$ cat config.mk
export PLATFORM = ihp-sg13g2
export DESIGN_NAME = ram_program_loader
export DESIGN_NICKNAME = d
export VERILOG_FILES = /design/src/rtl/ram_program_loader.sv
export SDC_FILE = /design/constraint.sdc
export NUM_CORES = 1
export LEC_CHECK = 0
export BUFFER_PORTS_ARGS = -buffer_cell sg13g2_buf_2
export CAP_MARGIN = 15
export CORE_MARGIN = 24
export CORE_UTILIZATION = 50
export CTS_CLUSTER_SIZE = 4
export DETAILED_ROUTE_END_ITERATION = 7
export GPL_ROUTABILITY_DRIVEN = 1
export PLACE_DENSITY = 0.72
export RECOVER_POWER = 25
export SLEW_MARGIN = 20
export SYNTH_ARGS = -nofsm -noshare
export SYNTH_HDL_FRONTEND = slang
export SYNTH_SLANG_ARGS = --single-unit
$ cat constraint.sdc
create_clock -name CLK -period 1.8 [get_ports CLK]
set_input_delay 0.45 -clock CLK [delete_from_list [all_inputs] [get_ports CLK]]
set_output_delay 0.45 -clock CLK [all_outputs]
set_load 0.02 [all_outputs]
$ cat src/rtl/ram_program_loader.sv
// Program-image loader: streams bytes into consecutive RAM addresses, optionally reads each
// location back against a shadow copy, and holds the CPU off the bus while doing so.
module ram_program_loader #(
   parameter int unsigned ADDR_W = 4,
   parameter int unsigned DATA_W = 8,
   parameter bit          VERIFY = 1'b1
) (
   input  logic              CLK,
   input  logic              CLR,
   input  logic              start,
   input  logic [ADDR_W-1:0] base_addr,
   input  logic [ADDR_W:0]   length,
   input  logic              byte_valid,
   input  logic [DATA_W-1:0] byte_in,
   output logic              byte_ready,
   output logic [ADDR_W-1:0] address,
   output logic              R_W,
   output logic [DATA_W-1:0] data_out,
   output logic              data_oe,
   input  logic [DATA_W-1:0] data_in,
   output logic              cpu_hold,
   output logic              busy,
   output logic              done,
   output logic              error,
   output logic [ADDR_W-1:0] error_addr
);

   localparam int unsigned     Depth   = 2 ** ADDR_W;
   localparam logic [ADDR_W:0] CntFull = {1'b1, {ADDR_W{1'b0}}};
   localparam logic [ADDR_W:0] CntOne  = {{ADDR_W{1'b0}}, 1'b1};
   localparam logic [ADDR_W-1:0] PtrOne = {{(ADDR_W-1){1'b0}}, 1'b1};

   typedef enum logic [2:0] {
      StIdle, StWaitByte, StWrite, StVaddr, StVcmp, StDone, StError
   } state_e;

   state_e            state_q, state_d;
   logic [ADDR_W-1:0] ptr_q, ptr_d;
   logic [ADDR_W-1:0] base_q, base_d;
   logic [ADDR_W:0]   len_q, len_d;
   logic [ADDR_W:0]   cnt_q, cnt_d;
   logic [DATA_W-1:0] data_q, data_d;
   logic [ADDR_W-1:0] eaddr_q, eaddr_d;
   logic              shadow_we;
   logic [DATA_W-1:0] shadow [Depth];

   // State register.
   always_ff @(posedge CLK) begin
      if (CLR) state_q <= StIdle;
      else     state_q <= state_d;
   end

   // Datapath registers: pointer, counter, captured base/length, write byte, error address.
   always_ff @(posedge CLK) begin
      if (CLR) begin
         ptr_q   <= '0;
         base_q  <= '0;
         len_q   <= '0;
         cnt_q   <= '0;
         data_q  <= '0;
         eaddr_q <= '0;
      end else begin
         ptr_q   <= ptr_d;
         base_q  <= base_d;
         len_q   <= len_d;
         cnt_q   <= cnt_d;
         data_q  <= data_d;
         eaddr_q <= eaddr_d;
      end
   end

   // Shadow copy of every accepted byte; deliberately not cleared by reset.
   always_ff @(posedge CLK) begin
      if (shadow_we) shadow[ptr_q] <= byte_in;
   end

   // Next-state and datapath update.
   always_comb begin
      state_d   = state_q;
      ptr_d     = ptr_q;
      base_d    = base_q;
      len_d     = len_q;
      cnt_d     = cnt_q;
      data_d    = data_q;
      eaddr_d   = eaddr_q;
      shadow_we = 1'b0;
      unique case (state_q)
         StIdle, StDone, StError: begin
            if (start) begin
               base_d  = base_addr;
               ptr_d   = base_addr;
               len_d   = (length == '0) ? CntFull : length;
               cnt_d   = (length == '0) ? CntFull : length;
               eaddr_d = '0;
               state_d = StWaitByte;
            end
         end
         StWaitByte: begin
            if (byte_valid) begin
               data_d    = byte_in;
               shadow_we = 1'b1;
               state_d   = StWrite;
            end
         end
         StWrite: begin
            ptr_d = ptr_q + PtrOne;
            cnt_d = cnt_q - CntOne;
            if (cnt_q == CntOne) begin
               if (VERIFY) begin
                  // Rewind for the read-back pass over the same span.
                  ptr_d   = base_q;
                  cnt_d   = len_q;
                  state_d = StVaddr;
               end else begin
                  state_d = StDone;
               end
            end else begin
               state_d = StWaitByte;
            end
         end
         StVaddr: state_d = StVcmp;
         StVcmp: begin
            if (data_in != shadow[ptr_q]) begin
               eaddr_d = ptr_q;
               state_d = StError;
            end else begin
               ptr_d   = ptr_q + PtrOne;
               cnt_d   = cnt_q - CntOne;
               state_d = (cnt_q == CntOne) ? StDone : StVaddr;
            end
         end
         default: state_d = StIdle;
      endcase
   end

   // Bus and status outputs decoded from state; only WRITE drives the bus.
   always_comb begin
      byte_ready = (state_q == StWaitByte);
      data_oe    = (state_q == StWrite);
      R_W        = (state_q != StWrite);
      address    = ptr_q;
      data_out   = data_q;
      busy       = (state_q == StWaitByte) || (state_q == StWrite) ||
                   (state_q == StVaddr) || (state_q == StVcmp);
      cpu_hold   = busy || (state_q == StError);
      done       = (state_q == StDone);
      error      = (state_q == StError);
      error_addr = eaddr_q;
   end

endmodule

==> flow_summary.json, run 1 <==
{
  "status": "finished with violations",
  "violations": "max-fanout violations, negative setup slack",
  "synth-compound-area-share": 0.0387,
  "clk_latency_ps": 370,
  "worst_slack_ps": -89.1,
  "dieArea_um2": 50300,
  "worstHoldPathType": "in -> reg",
  "row_count": 46,
  "placed_area_um2": 17000,
  "rsz0062_at_grt": "true",
  "post-route-period-util": 1.05,
  "drtPass1Iterations": 4,
  "p_leak_nw": 871,
  "p_comb_frac": 0.244,
  "ys_seq_area_frac": 0.520,
  "fin_util": 0.612,
  "synthMuxAreaShare": 0.272,
  "p_clk_frac": 0.282,
  "worstSetupPathType": "reg -> reg",
  "via_per_inst": 5.77,
  "cpPeakStageDelay_ps": 240,
  "wl_um": 27300,
  "n_tap_cell": 0,
  "syn_area_per_cell_um2": 22.5,
  "final_area_um2": 18700,
  "power.total_w": 0.0136,
  "syn_area_um2": 15600,
  "io_pins": 52,
  "port_buffers": 51,
  "worstPathRequired_ps": 2020,
  "diodes": 0,
  "grt_util_all_layers": 0.0726,
  "crit_fanout": 8,
  "postCtsHoldBufs": 0,
  "yosys_warnings": 1,
  "switching_share": 0.214,
  "p_int_w": 0.0107,
  "fin_skew_ps": 8.15,
  "multi_input_area_um2": 6480,
  "start_kind": "flop",
  "tns_ps": -855,
  "path_cells": "buf_8 -> mux2_2 -> mux4_1 -> mux2_2 -> xnor2_1 -> nand4_1 -> buf_4 -> nor4_2 -> nor2_2 -> buf_2 -> buf_8 -> o21ai_1",
  "synth_xor_area_frac": 0.0196,
  "grt_max_degree": 17,
  "drive_gt1_frac": 0.155,
  "cts_buffers": 49,
  "via_count": 5622,
  "synth_comb_area_leader": "multiplexers",
  "grt_antenna_before_repair": 0,
  "wl_metal4_um": 393,
  "hold_viol": 0,
  "power.density_nw_per_um2": 725,
  "endpoint_kind": "flop",
  "drc": 0,
  "post_drt_wl_per_cell_um": 28.1,
  "synth_cell_types": 39,
  "clock.fmax_mhz": 529,
  "grt_pass1_wl_um": 42200,
  "clk_pin_slew_ps": 30,
  "nFillCells": 1490,
  "dieWidth_um": 224,
  "place.gp.congestion": 0.522,
  "yosys.area_share.simple": 0.0857,
  "finalMaxSlewViolations": 0,
  "cp_num_buf_inv": 4,
  "cts_tree": "done",
  "peakVddDrop_mv": 11.5,
  "switchingPower_w": 0.00290,
  "ys_seq_elements": 165,
  "root_buffer": "buf_8",
  "fanout_violations": 1,
  "wl_metal2_um": 14200,
  "cts_buffer_depth": 3,
  "initial_utilization": 0.508,
  "cp_slowest_cell": "dfrbpq_2",
  "core-area_um2": 30600,
  "setup_viol": 14,
  "fp.dieH_um": 224,
  "p_seq_frac": 0.474,
  "maxCapViolCount": 0,
  "area_growth_syn_to_layout_pct": 20.5,
  "grt_pass1_vias": 6157,
  "dpl.hpwl_um": 20300,
  "netlist_instances": 690,
  "crit_family": "multiplexers",
  "overflow": 0,
  "tightest_slew_ps": 362,
  "final-seq-area_um2": 8090,
  "postRouteAntennaNets": 0,
  "drtIter0Drc": 237,
  "final.min_clock_period_ps": 1890,
  "fin_nets": 1000,
  "arrival_ps": 2110,
  "cts.sinks": 165,
  "wl_metal3_um": 12700,
  "cts_max_level": 5,
  "maxSlewHeadroom": 0.856
}
layout make-up:
| type | count | area share |
|---|---|---|
| Sequential cell | 165 | 0.432 |
| Multi-Input combinational cell | 436 | 0.346 |
| Clock buffer | 49 | 0.0803 |
| Timing Repair Buffer | 137 | 0.0716 |
| Tie cell | 165 | 0.0639 |
| Inverter | 17 | 0.00533 |
| Clock inverter | 5 | 0.00145 |
cells in the final DEF, fill, tap and decap left out, types with 2 or more instances in the layout:
cell and instances:
mux2_1 166, tiehi 165, dfrbpq_1 162, buf_1 62, buf_2 57, nand2_1 54
buf_8 42, mux4_1 25, a21oi_1 24, nor2_1 22, inv_1 20, buf_16 17
nor2b_1 16, nor3_1 16, mux2_2 13, o21ai_1 13, xor2_1 11, xnor2_1 10
nand2b_1 9, a221oi_1 8, buf_4 8, and2_1 7, a22oi_1 7, or2_1 6
nor4_1 5, a21o_1 4, and3_1 3, nand3b_1 3, nor4_2 3, nand3_1 3
dfrbpq_2 3, a21oi_2 2, or4_2 2
power by group through the flow:
| stage | Sequential [W] | Combinational [W] | Clock, W |
|---|---|---|---|
| 2_1_floorplan | 0.00634 | 0.00272 | 0 |
| 3_3_place_gp | 0.00647 | 0.00305 | 0 |
| 3_5_place_dp | 0.00648 | 0.00310 | 0 |
| 4_1_cts | 0.00645 | 0.00322 | 0.00386 |
| 5_1_grt | 0.00652 | 0.00355 | 0.00403 |
| 6_report | 0.00645 | 0.00332 | 0.00383 |
worst register-to-register path, stage delays in order, from the launching register on:
cell	delay, ps
dfrbpq_2	240
buf_8	120
mux2_2	180
mux4_1	190
mux2_2	140
xnor2_1	80
nand4_1	140
buf_4	120
nor4_2	170
nor2_2	70
buf_2	100
buf_8	80
o21ai_1	120
metrics by stage:
| stage | std cells | hold slack, ps | setup slack, ps |
|---|---|---|---|
| 4_1_cts | 969 | 236 | -17.6 |
| 3_3_place_gp | 913 | 286 | -110 |
| 2_1_floorplan | 854 | 277 | 113 |
| 3_5_place_dp | 913 | 290 | -123 |
| 6_report | 974 | 263 | -89.1 |
| 5_1_grt | 974 | 239 | -182 |
worst paths after layout:
check,startpoint,end,slack (ps),depth (start not counted)
setup reg to reg,flop,address[1],-90,12
hold reg to reg,len_q[0],len_q[0],300,2
hold / removal,base_addr[2],base_q[2],260,3
setup / recovery,flop,address[1],-90,12
cell families (layout without fill, tap and decap cells):
| kind of cell | count (synthesis) | in the layout |
|---|---|---|
| muxes | 204 | 204 |
| and+or+nand+nor | 153 | 153 |
| other | 1 | 165 |
| xor gates and xnor gates | 21 | 21 |
| DFF | 165 | 165 |
| AOI/OAI and AO/OA | 58 | 58 |
| buffers and inverters | 88 | 208 |
Yosys cell counts, drive strengths merged:
cell type,number,share of area
xor2,11,0.010
a21o,4,0.0033
inv,17,0.0064
nand3b,3,0.0024
or2,7,0.0042
a21oi,26,0.016
mux2,179,0.21
nor3,16,0.0093
nand2,54,0.025
nand2b,9,0.0052
a221oi,8,0.0075
nand4,1,0.00070
o21ai,13,0.0076
a22oi,7,0.0049
buf,70,0.057
nor4,8,0.0070
xnor2,10,0.0093
nand3,3,0.0017
tiehi,1,0.00047
dfrbpq,165,0.52
or4,3,0.0030
nor2,23,0.011
dlygate4sd2,1,0.00093
mux4,25,0.061
nor2b,16,0.0093
and2,7,0.0041
and3,3,0.0024
routing by layer:
| layer | up-vias | share of wire | global-route usage |
|---|---|---|---|
| Metal1 | 2979 | - | - |
| Metal3 | 85 | 0.47 | 0.123 |
| Metal5 | - | 0 | 0 |
| Metal4 | 0 | 0.014 | 0 |
| Metal2 | 2558 | 0.52 | 0.172 |
flip-flops by register name, summed over array words and instances (netlist names), named ones only:
signal      count
shadow        128
data_out        8
cnt_q           5
len_q           5
address         4
base_q          4
error_addr      4
state_q         3
repair_timing:
item	4_1_cts	5_1_grt
endpoints found under the setup margin	21	20
setup buffers	4	5
gates resized for setup	17	5
pin swaps	8	4
Power figures use the tool's default switching activity.
==> run 2: changes to the inputs <==
--- a/config.mk
+++ b/config.mk
@@ -7,7 +7,6 @@
 export LEC_CHECK = 0
 export BUFFER_PORTS_ARGS = -buffer_cell sg13g2_buf_2
 export CAP_MARGIN = 15
-export CORE_MARGIN = 24
 export CORE_UTILIZATION = 50
 export CTS_CLUSTER_SIZE = 4
 export DETAILED_ROUTE_END_ITERATION = 7
==> run 2 against run 1 <==
  * First-iteration DRC count is 23% lower
  * Largest cell class unchanged
  * Die area is 11% lower
  * Power is 0.18% lower
  * Non-clock buffer count is 2 higher
  * Combinational power is 2% lower
  * Flip-flop and latch count stayed put
  * Fmax is 0.27% higher
  * Highest routed layer unchanged
  * Global-route usage is 0.78 points higher
  * The flow still finishes with violations (max-fanout violations, negative setup slack)
  * Worst hold slack better by 4.4 ps
==> flow_summary.json, run 2 (synthesis gave the netlist of run 1 again) <==
{
  "tns_ps": -1110,
  "setup_viol": 18,
  "area_growth_syn_to_layout_pct": 20.6,
  "grt_util_all_layers": 0.0805,
  "wl_metal3_um": 12400,
  "via_count": 5541,
  "p_comb_frac": 0.240,
  "cts_buffer_depth": 3,
  "dpl.hpwl_um": 19800,
  "fanout_violations": 1,
  "cts_max_level": 5,
  "clk_latency_ps": 370,
  "largest_reg_flops": 128,
  "power.density_nw_per_um2": 723,
  "worst_slack_ps": -83.9,
  "place.gp.congestion": 0.515,
  "nFillCells": 1488,
  "post-route-period-util": 1.05,
  "fp.dieH_um": 211,
  "worstSetupPathType": "reg -> reg",
  "crit_fanout": 8,
  "core-area_um2": 30500,
  "p_seq_frac": 0.475,
  "port_buffers": 51,
  "clk_pin_slew_ps": 30,
  "final_area_um2": 18800,
  "wl_um": 26500,
  "cts_buffers": 49,
  "placed_area_um2": 17100,
  "grt_max_degree": 17,
  "peakVddDrop_mv": 9.08,
  "wl_metal4_um": 364,
  "grt_pass1_vias": 6144,
  "regMostFlops": "shadow",
  "holdWs_ps": 267,
  "final_common_cell": "mux2_1",
  "maxSlewHeadroom": 0.859,
  "status": "finished with violations",
  "fin_nets": 1002,
  "fin_skew_ps": 7.93,
  "n_tap_cell": 0,
  "p_int_w": 0.0106,
  "start_kind": "flop",
  "switching_share": 0.215,
  "p_leak_nw": 865,
  "post_drt_wl_per_cell_um": 27.2,
  "worstPathRequired_ps": 2050,
  "postRouteAntennaNets": 0,
  "drive_gt1_frac": 0.157,
  "row_count": 46,
  "grt_pass1_wl_um": 41200,
  "overflow": 0,
  "layout_common_cells": "mux2_1 (166), tiehi (165), dfrbpq_1 (162)",
  "maxCapViolCount": 0,
  "root_buffer": "buf_8",
  "rsz0062_at_grt": "true",
  "drc": 0,
  "via_per_inst": 5.68,
  "final.min_clock_period_ps": 1880,
  "arrival_ps": 2130,
  "io_pins": 52,
  "cts.sinks": 165,
  "min_from": "base_addr[0]",
  "violations": "max-fanout violations, negative setup slack",
  "clock.fmax_mhz": 531,
  "cts_tree": "done",
  "grt_antenna_before_repair": 0,
  "drtPass1Iterations": 4,
  "wl_metal2_um": 13800,
  "multi_input_area_um2": 6510,
  "dieArea_um2": 44700,
  "p_clk_frac": 0.284,
  "initial_utilization": 0.509,
  "drtIter0Drc": 183,
  "final-seq-area_um2": 8090,
  "endpoint_kind": "flop",
  "diodes": 0,
  "switchingPower_w": 0.00291,
  "worstHoldPathType": "in -> reg",
  "hold_viol": 0,
  "tightest_slew_ps": 352,
  "finalMaxSlewViolations": 0,
  "dieWidth_um": 211
}
-- run 2: final cells by class --
class / count / area share
clock inverters: 5 / 0.00145
repair buffers: 139 / 0.0709
flip-flops and latches: 165 / 0.431
tie cells: 165 / 0.0638
inverters: 17 / 0.00532
clock buffers: 49 / 0.0802
multi-input cells: 436 / 0.347
-- run 2: metrics by stage --
stage	std cells	power [W]	utilization	setup WS, ps
CTS	974	0.0136	0.613	-122
detailed placement	916	0.00961	0.560	-152
floorplan	854	0.00906	-	113
global route	976	0.0141	0.614	-213
global placement	916	0.00956	0.560	-129
finish	976	0.0136	0.614	-83.9
-- run 2: path summary, 6_finish.rpt --
path	end	slack (ps)	cells past startpoint
max reg2reg	flop	-80	11
max	flop	-80	11
min	base_q[0]	270	3
min reg2reg	data_out[5]	300	2
-- run 2: critical path, stage by stage, from the launching register on --
cell	delay, ps
dfrbpq_2	250
buf_8	120
mux2_2	180
mux4_1	190
mux2_2	140
xnor2_1	80
nand4_1	170
buf_4	130
nor4_2	140
nor2_2	90
buf_2	120
mux2_1	150
-- run 2: per-layer routing --
metal | share of wire | vias to the layer above | GRT usage
Metal5 | 0 | - | 0
Metal4 | 0.014 | 0 | 0.00129
Metal3 | 0.47 | 57 | 0.137
Metal2 | 0.52 | 2501 | 0.188
Metal1 | - | 2983 | -
-- run 2: timing repair --
action | 4_1_cts | 5_1_grt
resized for setup | 12 | 9
setup buffers | 5 | 3
gates cloned | 0 | 0
pin swaps | 7 | 6
setup endpoints to repair | 20 | 20
hold buffers | 0 | 0
-- run 2: power groups by stage --
stage	Sequential (W)	Combinational (W)	Clock (W)
4_1_cts	0.00645	0.00323	0.00388
3_5_place_dp	0.00648	0.00313	0
3_3_place_gp	0.00647	0.00309	0
6_report	0.00644	0.00326	0.00386
2_1_floorplan	0.00634	0.00272	0
5_1_grt	0.00652	0.00351	0.00404
